$ cat src/rtl/baby_pkg.sv
// Shared constants and the loader FSM state type for the Baby main store.
// Optional dump streaming is enabled with the BABY_STORE_DUMP_EN macro.
package baby_pkg;

  localparam int WORD_W = 32;
  localparam int ADDR_W = 5;
  localparam int WORDS  = 32;
  localparam int BIT_W  = 5;

  localparam logic RW_WRITE = 1'b1;

  typedef enum logic [1:0] {
    HOLD = 2'd0,
    LOAD = 2'd1,
    RUN  = 2'd2,
    DUMP = 2'd3
  } state_t;

endpackage

$ cat src/rtl/baby_store_mem.sv
// 32 x 32-bit register array: async read, sync write, no reset on contents.
// BABY_STORE_DUMP_EN adds a second read port used only by the dump streamer.
module baby_store_mem
  import baby_pkg::*;
(
  input  logic              clk,
  input  logic              we,
  input  logic [ADDR_W-1:0] waddr,
  input  logic [WORD_W-1:0] wdata,
  input  logic [ADDR_W-1:0] raddr,
  output logic [WORD_W-1:0] rdata
`ifdef BABY_STORE_DUMP_EN
  ,
  input  logic [ADDR_W-1:0] daddr,
  output logic [WORD_W-1:0] ddata
`endif
);

  logic [WORD_W-1:0] mem [WORDS];

  always_ff @(posedge clk) begin
    if (we) begin
      mem[waddr] <= wdata;
    end
  end

  assign rdata = mem[raddr];

`ifdef BABY_STORE_DUMP_EN
  assign ddata = mem[daddr];
`endif

endmodule

$ cat src/rtl/baby_store_loader.sv
// Baby main store with bit-serial loader that holds the CPU until loaded.
// Define BABY_STORE_DUMP_EN to add the serial dump state and ports.
module baby_store_loader
  import baby_pkg::*;
(
  input  logic              globalClock,
  input  logic              reset_i,
  input  logic              cpu_tick_i,
  input  logic [ADDR_W-1:0] ram_addr_i,
  input  logic [WORD_W-1:0] ram_data_i,
  input  logic              ram_rw_en_i,
  output logic [WORD_W-1:0] ram_data_o,
  input  logic              load_start_i,
  input  logic              load_valid_i,
  input  logic              load_bit_i,
  output logic              load_busy_o,
  input  logic              run_i,
  output logic              cpu_hold_o
`ifdef BABY_STORE_DUMP_EN
  ,
  input  logic              dump_req_i,
  output logic              dump_valid_o,
  output logic              dump_bit_o
`endif
);

  state_t            state;
  logic [BIT_W-1:0]  bit_cnt;
  logic [ADDR_W-1:0] word_cnt;
  logic [WORD_W-1:0] word_q;
  logic [WORD_W-1:0] word_d;

  logic              last_bit;
  logic              last_word;
  logic              ld_we;
  logic              cpu_we;
  logic              mem_we;
  logic [ADDR_W-1:0] mem_waddr;
  logic [WORD_W-1:0] mem_wdata;
  logic              dump_go;

  assign last_bit  = (bit_cnt == BIT_W'(WORD_W - 1));
  assign last_word = (word_cnt == ADDR_W'(WORDS - 1));

  // A restart in the same cycle as a final bit wins, so no write happens.
  assign ld_we = (state == LOAD) && !load_start_i
               && load_valid_i && last_bit;

  assign cpu_we = (state == RUN) && cpu_tick_i
                && (ram_rw_en_i == RW_WRITE);

  always_comb begin
    word_d          = word_q;
    word_d[bit_cnt] = load_bit_i;
  end

  assign mem_we    = ld_we | cpu_we;
  assign mem_waddr = ld_we ? word_cnt : ram_addr_i;
  assign mem_wdata = ld_we ? word_d : ram_data_i;

`ifdef BABY_STORE_DUMP_EN
  logic [WORD_W-1:0] dump_word;
  assign dump_go = dump_req_i;
`else
  assign dump_go = 1'b0;
`endif

  baby_store_mem u_mem (
    .clk   (globalClock),
    .we    (mem_we),
    .waddr (mem_waddr),
    .wdata (mem_wdata),
    .raddr (ram_addr_i),
    .rdata (ram_data_o)
`ifdef BABY_STORE_DUMP_EN
    ,
    .daddr (word_cnt),
    .ddata (dump_word)
`endif
  );

  always_ff @(posedge globalClock or posedge reset_i) begin
    if (reset_i) begin
      state    <= HOLD;
      bit_cnt  <= '0;
      word_cnt <= '0;
      word_q   <= '0;
    end else begin
      unique case (state)
        HOLD, RUN: begin
          if (load_start_i) begin
            state    <= LOAD;
            bit_cnt  <= '0;
            word_cnt <= '0;
            word_q   <= '0;
          end else if (dump_go) begin
            state    <= DUMP;
            bit_cnt  <= '0;
            word_cnt <= '0;
          end else if (state == HOLD && run_i) begin
            state <= RUN;
          end
        end
        LOAD: begin
          if (load_start_i) begin
            bit_cnt  <= '0;
            word_cnt <= '0;
            word_q   <= '0;
          end else if (load_valid_i) begin
            word_q  <= word_d;
            bit_cnt <= bit_cnt + BIT_W'(1);
            if (last_bit) begin
              word_cnt <= word_cnt + ADDR_W'(1);
              if (last_word) begin
                state <= RUN;
              end
            end
          end
        end
        DUMP: begin
          if (load_start_i) begin
            state    <= LOAD;
            bit_cnt  <= '0;
            word_cnt <= '0;
            word_q   <= '0;
          end else begin
            bit_cnt <= bit_cnt + BIT_W'(1);
            if (last_bit) begin
              word_cnt <= word_cnt + ADDR_W'(1);
              if (last_word) begin
                state <= HOLD;
              end
            end
          end
        end
        default: state <= HOLD;
      endcase
    end
  end

`ifdef BABY_STORE_DUMP_EN
  // Bit for the current counters is registered, so it shows one cycle later.
  always_ff @(posedge globalClock or posedge reset_i) begin
    if (reset_i) begin
      dump_valid_o <= 1'b0;
      dump_bit_o   <= 1'b0;
    end else if (state == DUMP && !load_start_i) begin
      dump_valid_o <= 1'b1;
      dump_bit_o   <= dump_word[bit_cnt];
    end else begin
      dump_valid_o <= 1'b0;
      dump_bit_o   <= 1'b0;
    end
  end
`endif

  assign load_busy_o = (state == LOAD);
  assign cpu_hold_o  = (state != RUN);

endmodule

$ cat config.mk
export PLATFORM = ihp-sg13g2
export DESIGN_NAME = baby_store_loader
export DESIGN_NICKNAME = d
export VERILOG_FILES = /design/src/rtl/baby_pkg.sv /design/src/rtl/baby_store_mem.sv /design/src/rtl/baby_store_loader.sv
export SDC_FILE = /design/constraint.sdc
export NUM_CORES = 1
export LEC_CHECK = 0
export BUFFER_PORTS_ARGS = -buffer_cell sg13g2_buf_2
export CORE_MARGIN = 22
export CORE_UTILIZATION = 40
export DETAILED_ROUTE_END_ITERATION = 16
export GPL_ROUTABILITY_DRIVEN = 0
export PLACE_DENSITY_LB_ADDON = 0.25
export SLEW_MARGIN = 20
export SYNTH_ARGS = -nofsm -noshare
export SYNTH_HDL_FRONTEND = slang
export SYNTH_SLANG_ARGS = --single-unit
$ cat constraint.sdc
create_clock -name globalClock -period 4.5 [get_ports globalClock]
set_input_delay 0.225 -clock globalClock [delete_from_list [all_inputs] [get_ports globalClock]]
set_output_delay 0.225 -clock globalClock [all_outputs]
set_load 0.05 [all_outputs]
==> After elaboration in Yosys (flattened, before gate mapping) <==
Memories as Yosys holds them, arrays and structs flattened.
Cells that the tools add are included.
{ "classes": {"n_eq_ne": 16, "n_addsub": 2, "n_lt_le_gt_ge": 2, "bitwise": 1, "n_mux": 31, "reduce_logical": 14} }
{ "ops": {"columns": ["operator", "n"], "rows": [
  ["32-bit two-way mux", 4],
  ["32-bit case mux with 2 select lines", 1],
  ["5-bit two-way mux", 9],
  ["32-bit bitwise mux", 1],
  ["5-bit case mux with 3 select lines", 2],
  ["2-bit two-way mux", 9],
  ["3-bit inequality test, second input constant", 4],
  ["5-bit by 1-bit adder with 5-bit output, second input constant", 2],
  ["5-bit equality test, second input constant", 2],
  ["2-bit inequality test, second input constant", 4],
  ["1-bit logical AND", 7],
  ["7-bit AND reduction", 1],
  ["5-bit by 6-bit < comparator with 1-bit output, second input constant", 1],
  ["2-bit by 1-bit inequality test with 1-bit output, second input constant", 3],
  ["2-bit case mux with 3 select lines", 1],
  ["1-bit demux with 5-bit select", 1],
  ["5-bit by 1-bit greater-or-equal comparator with 1-bit output, second input constant", 1],
  ["2-bit equality test, second input constant", 2],
  ["2-bit AND reduction", 2],
  ["1-bit two-way mux", 3],
  ["3-bit OR reduction", 1],
  ["2-bit by 1-bit equality test with 1-bit output, second input constant", 1],
  ["2-bit zero test", 1],
  ["2-bit OR reduction", 1],
  ["2 further kinds", 2]
]} }
{ "totals": {"mem_count": 1, "wordCells": 71, "register_bits": 44, "ramBits": 1024, "inputBits": 45, "output_inout_bits": 34} }
{ "memory_table": {"columns": ["memory", "depth", "word_bits", "rd", "rd_ports_with_merged_regs", "write_ports", "line_no", "rtl"], "rows": [
  ["u_mem.mem", 32, 32, 1, 0, 1, "baby_store_mem.sv:19", "logic [WORD_W-1:0] mem [WORDS];"]
]} }

==> Logic depth before layout (Yosys ltp) <==
Gate-level depths: netlist (run 1).
{ "logic_depth": {"word_depth": 8, "depth_mapped": 12} }

==> By module <==
From an unflattened synthesis (run 1), not the netlist that was laid out.
{ "unflattened": {"cells_unflattened": 3492, "hier_area_um2": 95939.7} }
{ "modules_own_cells": {"columns": ["module", "instances", "area_per_inst_um2", "cells_per_inst"], "rows": [
  ["baby_store_mem", 1, 90128.2, 3112],
  ["baby_store_loader", 1, 5811.5, 380]
]} }

==> Worst setup path after synthesis (run 1) <==
No wires, ideal clock.
{ "synth_path": {"path_kind": "input -> output", "startpoint": "in ram_addr_i[1]", "endpoint": "out ram_data_o[19]", "cell_stages": 8, "required_time_ns": 4.275, "arrival_ns": 1.507, "path_buffers": 4, "slack_ns": 2.768, "path_cell_list": "buf_2 -> buf_2 -> buf_4 -> buf_2 -> mux4_1 -> mux4_1 -> inv_1 -> o21ai_1"} }
{ "synth_via": {"elab_chain_len": 1} }
{ "synth_lines": {"columns": ["item", "line_no", "rtl"], "rows": [
  ["start, declared", "baby_store_loader.sv:9", "input logic [ADDR_W-1:0] ram_addr_i,"],
  ["memory 32 x 32 bit", null, null],
  ["end, declared", "baby_store_loader.sv:12", "output logic [WORD_W-1:0] ram_data_o,"]
]} }
No other way between the ends.

==> Worst setup path in the final report (run 1) <==
{ "layout_path": {"startpoint": "reg bit_cnt[1]", "endpoint": "mem u_mem.mem[6][22]"} }
{ "layout_via": {"elab_chain_len": 6, "word_cells_on_any_way": 13, "cone_classes": "order compare: 2; eq/ne: 1; mux: 7; bitwise: 1; reduce/logical: 2"} }
{ "layout_lines": {"columns": ["item", "line_no", "rtl"], "rows": [
  ["start, declared", "baby_store_loader.sv:28", "logic [BIT_W-1:0] bit_cnt;"],
  ["start signal, assigned", "baby_store_loader.sv:111", "bit_cnt <= bit_cnt + BIT_W'(1);"],
  ["start signal, assigned", "baby_store_loader.sv:127", "bit_cnt <= bit_cnt + BIT_W'(1);"],
  ["5-bit by 6-bit < comparator with 1-bit output (implied by the code) or 5-bit by 1-bit greater-or-equal comparator with 1-bit output (tied branches)", "baby_store_loader.sv:54", "word_d[bit_cnt] = load_bit_i;"],
  ["1-bit logical AND (implied by the code)", "baby_store_loader.sv:54", null],
  ["1-bit two-way mux (implied by the code)", "baby_store_loader.sv:54", null],
  ["1-bit demux with 5-bit select", "baby_store_loader.sv:54", null],
  ["32-bit bitwise mux", "baby_store_loader.sv:54", null],
  ["32-bit two-way mux", "baby_store_loader.sv:59", "assign mem_wdata = ld_we ? word_d : ram_data_i;"],
  ["end, declared", "baby_store_mem.sv:19", null]
]} }
Several ways; a longest one is shown, not always the timed one.

==> results of run 1 <==
final timing paths:
kind	end	slack, ns	depth (start not counted)
max reg2reg	u_mem.mem[6][22]	1.56	8
min reg2reg	word_q[17]	0.31	2
min in group asynchronous	state[1]	0.42	3
max	u_mem.mem[6][22]	1.56	8
min	u_mem.mem[20][2]	0.20	3
max in group asynchronous	word_q[4]	3.24	6
cell type report:
type,count,area (um^2)
clock buffer,189,8570
timing repair buffer,540,4140
antenna,4,21.8
tie,1024,7430
fill,12700,127000
inverter,17,92.5
clock inverter,2,16.3
multi-input combinational,1784,35300
sequential,1067,52300
flip-flops by register name (all words and copies together) (netlist names):
register   cells
word_cnt       5
bit_cnt        5
u_mem.mem   1024
word_q        31
state          2
cell families (layout without fill, tap and decap cells):
group	count (synthesis)	after routing	share of synthesized area
compound gates	119	119	0.0122
other cells	1	1028	0.0000773
mux	1442	1442	0.341
flops	1067	1067	0.557
buf+inv	434	748	0.0678
xor+xnor	9	9	0.00139
simple gates	214	214	0.0205
synthesized netlist by cell type (all sizes together):
| library cell | count |
|---|---|
| nand3 | 24 |
| dfrbpq | 1067 |
| o21ai | 45 |
| or2 | 10 |
| mux2 | 1146 |
| or3 | 1 |
| nand2b | 15 |
| nor4 | 6 |
| xor2 | 4 |
| tiehi | 1 |
| or4 | 6 |
| nor3 | 14 |
| a22oi | 27 |
| buf | 417 |
| inv | 17 |
| a21o | 4 |
| nand3b | 5 |
| and2 | 14 |
| nor2b | 9 |
| nand4 | 1 |
| mux4 | 296 |
| xnor2 | 5 |
| a221oi | 1 |
| nor2 | 73 |
| nand2 | 36 |
| a21oi | 42 |
repair_timing:
item / in CTS / in global routing
resized for setup: 0 / 0
hold buffers: 5 / 0
setup endpoints to repair: 0 / 0
endpoints found under the hold margin: 7 / 0
per-layer routing:
metal   up-vias  wire length (um)  global-route usage
Metal2    13500             94800               0.195
Metal4        0              2010            0.000326
Metal1    14800                 -                   -
Metal3      234             92400               0.154
Metal5        -                 0                   0
per-stage QoR:
step           area [um^2]  power [W]
2_1_floorplan       101000     0.0137
3_3_place_gp         99100     0.0138
3_5_place_dp         99100     0.0138
4_1_cts             108000     0.0229
5_1_grt             108000     0.0233
6_report            108000     0.0228
power by group through the flow:
stage               Combinational (W)  Clock (W)  Sequential, W
global route                 0.000851    0.00953         0.0129
floorplan                    0.000644          0         0.0130
global placement             0.000778          0         0.0130
detailed placement           0.000778          0         0.0130
CTS                          0.000781    0.00918         0.0129
finish                       0.000790    0.00913         0.0129
worst reg2reg max path: stages, from the launching register on:
cell      delay (ns)
dfrbpq_1        0.24
nand3_1         0.26
nor4_2          0.59
buf_2           0.28
mux2_1          0.17
nand2_1         0.59
buf_1           0.27
buf_1           0.24
mux2_1          0.19
==> metrics.md, run 1 <==
| Metric | Value |
|---|---|
| Outcome | finished with violations |
| Failing checks | fanout limit |
| Max cap viols | 0 |
| DR WL/cell | between 40 and 50 um |
| Yosys cell types | 34 |
| CP Launch Type | flip-flop |
| Critical-path cell list | nand3_1, nor4_2, buf_2, mux2_1, nand2_1, buf_1, buf_1, mux2_1 |
| Synth Register Bits | roughly 1,100 |
| Power share of the combinational group | 0.035 |
| Worst-margin pin slew | roughly 0.87 ns |
| Hpwl dp | 140,000 um |
| Placeable Area | 0.234 mm^2 |
| Worst skew pair latency | 0.42 ns |
| DR vias/cell | around 6.2 |
| Critical path type | reg2reg |
| Place WS | between 1.5 and 2 ns |
| CTS Buffer Depth | 4 |
| Ports | 79 |
| Final Util | 0.460 |
| Fin Hold WS | 0.197 ns |
| Max Clk Rate | 0.340 GHz |
| Cell taking the most area after synthesis | dfrbpq_1 |
| CP Buf/Inv Count | 3 |
| Initial Util | 0.401 |
| Total clock sinks | 1,067 |
| Post-route setup slack | 1.56 ns |
| CP top delay family | simple AND/OR/NAND/NOR gates |
| Pre-Repair DR Iteration Count | 4 |
| Switching Fraction | 0.151 |
| Worst Path Arrival | 3.24 ns |
| Final nets | 4,662 |
| Hold crit path type | in2reg |
| Slew Viols, Final | 0 |
| N_taps | 0 |
| CTS HTree Levels | 5 |
| Post-CTS setup buffer count | 0 |
| Setup crit start | bit_cnt[1] |
| Setup crit end kind | flip-flop |
| Row Count | 128 |
| Peak VDD IR | 3.56 mV |
| Routed Antenna Nets | 0 |
| Mapped Avg Cell Area | around 29 um^2 |
| Clock skew | 0.0157 ns |
| Layout cell share with drive strength beyond 1 | 0.0673 |
| RSZ-0062 raised after global routing | no |
| Register area share after synthesis | 0.557 |
| TritonCTS clock tree | built |
| Cell count after synthesis | between 3,000 and 4,000 |
| Fin. Hold Viols | 0 |
| Syn. warnings | 1 |
| Clock group share of total power | 0.400 |
| Max-fanout violation count | 2 |
| Worst Path Required | 4.80 ns |
| Power Dens Cells | 212 mW/mm^2 |
| Via count | 28,600 |
| Crit Path Max Fanout | 8 |
| GRT Total Usage | 0.0866 |
| Hold Crit Start | ram_data_i[2] |
| Net switching power of the design | 0.00345 W |
| 1st-iter DRT viols | about 1,100 |
| CTS root buf | buf_16 |
| Die Wd | 529 um |
| Clock transition at path regs | 0.03 ns |
| RR Startpoint | bit_cnt[1] |
| Period Utilization, post-route | 0.654 |
| Final setup vio count | 0 |
| Flop pwr share | 0.565 |
| Commonest non-fill, non-tap cell in the layout | mux2_1 |
| CP max stage delay | 0.59 ns |
| First-pass GRT wire length | 271,000 um |
| Area growth syn-to-layout | 14.8% |
| Die height | 529 um |
| DRC | 0 |
| Fin crit period | about 2.9 ns |
| Routed wire length | 189,000 um |
| Post-synthesis cell area | ~0.094 mm^2 |
| Slowest cell on crit path | nor4_2 |
| Initial antenna violation count | 3 |
| Number of instances in the placed design | 4,427 |
| Slew headroom | 0.652 |
| Ranking of synthesized cells by area | dfrbpq_1 (56%), mux2_1 (22%), mux4_1 (12%) |
| Number of global-route vias before repair | roughly 32,000 |
| Non-Filler Instances | approximately 4,600 |
| Pleak | between 8000 and 9000 nW |
| Port Buffer Count | 78 |
| Largest net degree at the start of global routing | 17 |
| Grt ovf | 0 |
| Top-area cell type share of the netlist area | 0.557 |
| Setup_tns | 0 ns |
| CTS buffer count | 183 |
| Total die area | 0.279 mm^2 |
| Most frequent cells in the layout | mux2_1 (1,146), dfrbpq_1 (1,067), tiehi (1,024), buf_1 (438), mux4_1 (296) |
| P_int | 0.0194 W |
Note: power is estimated with default switching activity, not from simulation.
==> run 2: changes to the inputs <==
ABC_AREA = 1   (was unset)
clock period = 2.85 ns   (was 4.5 ns; I/O delays follow)
==> run 2 against run 1 <==
The flow still finishes with violations (fanout limit). Clock-buffer cell count unchanged. Critical endpoint is now u_mem.mem[21][3]. Critical path type unchanged. Highest routed layer is now Metal5. First-iteration DRC count grew to 2.8 times the previous value. Largest cell class unchanged. Maximum frequency up 11%. Register-to-register slack worse by 1.4 ns. Setup slack worse by 1.4 ns. Sequential cell count unchanged. Largest power group unchanged. Non-clock buffer count increased by 660.
==> metrics.md, run 2 <==
| Metric | Value |
|---|---|
| Post-route setup slack | around 0.20 ns |
| Initial antenna violation count | 12 |
| Pleak | 11,400 nW |
| Slew Viols, Final | 0 |
| Register area share after synthesis | 0.431 |
| Hold Path Depth | 5 |
| Reg with most FFs | u_mem.mem |
| Cell count after synthesis | 7,442 |
| Most frequent cells in the layout | nand2_2 (1,722), nand3_1 (1,567), dfrbpq_1 (1,067), tiehi (1,024), buf_1 (905) |
| Pre-Repair DR Iteration Count | 5 |
| Top cells by count, synth | nand2_2 (1,722), nand3_1 (1,567), dfrbpq_1 (1,067), nand2_1 (801), o21ai_1 (421) |
| DR vias/cell | 5.91 |
| Grt ovf | 0 |
| Crit Path Max Fanout | 8 |
| Die Wd | ~600 um |
| Cell taking the most area after synthesis | dfrbpq_1 |
| Critical-path cell list | nand3_1, nor2_2, nand2_2, buf_1, inv_16, buf_1, o21ai_1, buf_4, buf_2, nand3_1, nand2_2 |
| Max FFs per register | slightly above 1,000 |
| Worst Path Required | 3.17 ns |
| CP Capture Point | u_mem.mem[21][3] |
| Area growth syn-to-layout | 6.59% |
| Slew headroom | 0.551 |
| Hold crit path type | in2reg |
| N_taps | 0 |
| Mapped Avg Cell Area | between 15 and 20 um^2 |
| DRC | 0 |
| Clock skew | 0.0169 ns |
| CTS HTree Levels | 5 |
| CP max stage delay | ~0.77 ns |
| Reg2reg setup slack | approximately 0.20 ns |
| Routed wire length | 298,000 um |
| Synth Register Bits | 1,067 |
| Post-CTS Resized | 0 |
| CP Launch Type | flip-flop |
| Fill cells | 18,700 |
| Register-to-Register Path Depth | 11 |
| CTS Buffer Depth | 4 |
| RSZ-0062 raised after global routing | no |
| Total die area | between 0.3 and 0.4 mm^2 |
| Setup_tns | 0 ns |
| CTS buffer count | between 150 and 200 |
| First-pass GRT wire length | 431,000 um |
| Period Utilization, post-route | 0.929 |
| Critical path type | reg2reg |
| RR Startpoint | bit_cnt[3] |
| Layout cell share with drive strength beyond 1 | 0.245 |
| Failing checks | fanout limit |
| Max-fanout violation count | 2 |
| Commonest non-fill, non-tap cell in the layout | nand2_2 |
| Ports | 79 |
| Regs by FF count | u_mem.mem (1024), word_q (31) |
| Clock transition at path regs | 0.03 ns |
| Die height | 595 um |
| Top-area cell type share of the netlist area | 0.431 |
| Syn. warnings | 1 |
| Initial Util | 0.402 |
| Post-synthesis cell area | 0.121 mm^2 |
| Power Dens Cells | 322 mW/mm^2 |
| Reg-to-Reg End | u_mem.mem[21][3] |
| Slowest cell on crit path | o21ai_1 |
| Row Count | around 150 |
| Placeable Area | 0.302 mm^2 |
| Max Clk Rate | roughly 0.38 GHz |
| Worst Path Arrival | 2.96 ns |
| Most common flop cell mapped by yosys | dfrbpq_1 |
| GRT Total Usage | 0.107 |
| Number of global-route vias before repair | 53,800 |
| TritonCTS clock tree | built |
| Port Buffer Count | 78 |
| Final nets | 9,127 |
| Fin. Hold Viols | 0 |
| Outcome | finished with violations |
| Place WS | 0.183 ns |
| Worst skew pair latency | about 0.44 ns |
| Max cap viols | 0 |
| Total clock sinks | 1,067 |
| Yosys cell types | 28 |
| DR WL/cell | 32.8 um |
| CTS root buf | buf_16 |
| Ranking of synthesized cells by area | dfrbpq_1 (43%), nand2_2 (15%), nand3_1 (12%) |
| Routed Antenna Nets | 0 |
| Hpwl dp | 224,000 um |
| Largest net degree at the start of global routing | 17 |
| Worst-margin pin slew | between 1 and 1.5 ns |
| Most instantiated library cell after synthesis | nand2_2 |
| 1st-iter DRT viols | between 3,000 and 4,000 |
| Via count | roughly 54,000 |
| Final setup vio count | 0 |
| Peak VDD IR | 13.3 mV |
| Fin crit period | 2.65 ns |
| Setup crit end kind | flip-flop |
| Setup crit start | bit_cnt[3] |
## run 2: changes by cell type after synthesis, moves of 15 or more
cell      previous run  this run
nand2_2              4      1722
nand2_1             32       801
buf_2              112       177
mux2_1            1146         0
inv_1               17       370
nand2b_1            15       245
buf_1               69       134
a21oi_1             42       336
nand3_1             24      1567
a22oi_1             27         5
o21ai_1             45       421
buf_8              126       111
buf_16               6       245
mux4_1             296         0
## run 2: worst min-delay path by stage
stage                            startpoint                 to  slack (ns)
after floorplan           u_mem.mem[28][11]  u_mem.mem[28][11]        0.26
after global placement    u_mem.mem[17][31]  u_mem.mem[17][31]        0.27
after detailed placement  u_mem.mem[17][31]  u_mem.mem[17][31]        0.28
after CTS                     ram_data_i[0]   u_mem.mem[25][0]       0.002
after global routing          ram_data_i[0]   u_mem.mem[25][0]        0.02
final                         ram_data_i[0]   u_mem.mem[25][0]        0.13
## run 2: worst max-delay path: cells and delay by family, from the launching register on
kind / cells / cell delay [ns]
AO/OA/AOI/OAI: 1 / 0.77
buffers and inverters: 5 / 0.94
flip-flops: 1 / 0.25
AND/OR/NAND/NOR: 5 / 0.55
## run 2: final cells by class
cell class              instances  area (um^2)  area share
repair buffers               1200         9740      0.0754
diodes                          1         5.44   0.0000421
tie cells                    1024         7430      0.0575
flip-flops and latches       1067        52300       0.404
multi-input cells            5231        49100       0.380
clock inverters                 2         16.3    0.000126
clock buffers                 189         8570      0.0663
inverters                     375         2090      0.0162
## run 2: metrics by stage
step	hold WS (ns)	instance area (um^2)	total power, W	instances	util
6_report	0.132	129000	0.0416	9089	0.428
5_1_grt	0.0198	129000	0.0428	9088	0.428
4_1_cts	0.00184	129000	0.0416	9083	0.428
3_5_place_dp	0.276	121000	0.0270	8887	0.399
3_3_place_gp	0.273	121000	0.0270	8887	0.399
2_1_floorplan	0.262	129000	0.0262	8465	-
## run 2: repair_timing
action	CTS	global route
endpoints found under the hold margin	23	0
hold buffers	5	0
setup endpoints to repair	0	7
setup buffers	0	5
## run 2: cells by family (layout without fill, tap and decap cells)
| group | Yosys count | after routing | share of synthesized area |
|---|---|---|---|
| flip-flops | 1067 | 1067 | 0.431 |
| other | 1 | 1025 | 0.0000598 |
| AO/OA/AOI/OAI | 769 | 769 | 0.0578 |
| buffers and inverters | 1143 | 1766 | 0.164 |
| AND/OR/NAND/NOR | 4462 | 4462 | 0.347 |
## run 2: layer usage
layer	global-route usage	vias up	routed length (um)
Metal1	-	27100	-
Metal2	0.252	25000	149000
Metal3	0.179	1557	136000
Metal4	0.00290	31	12600
Metal5	0	-	233
## run 2: power by group
group	switching, W	internal [W]
combinational	0.00240	0.00139
clock	0.00502	0.00966
sequential	0.000650	0.0225
total	0.00807	0.0335
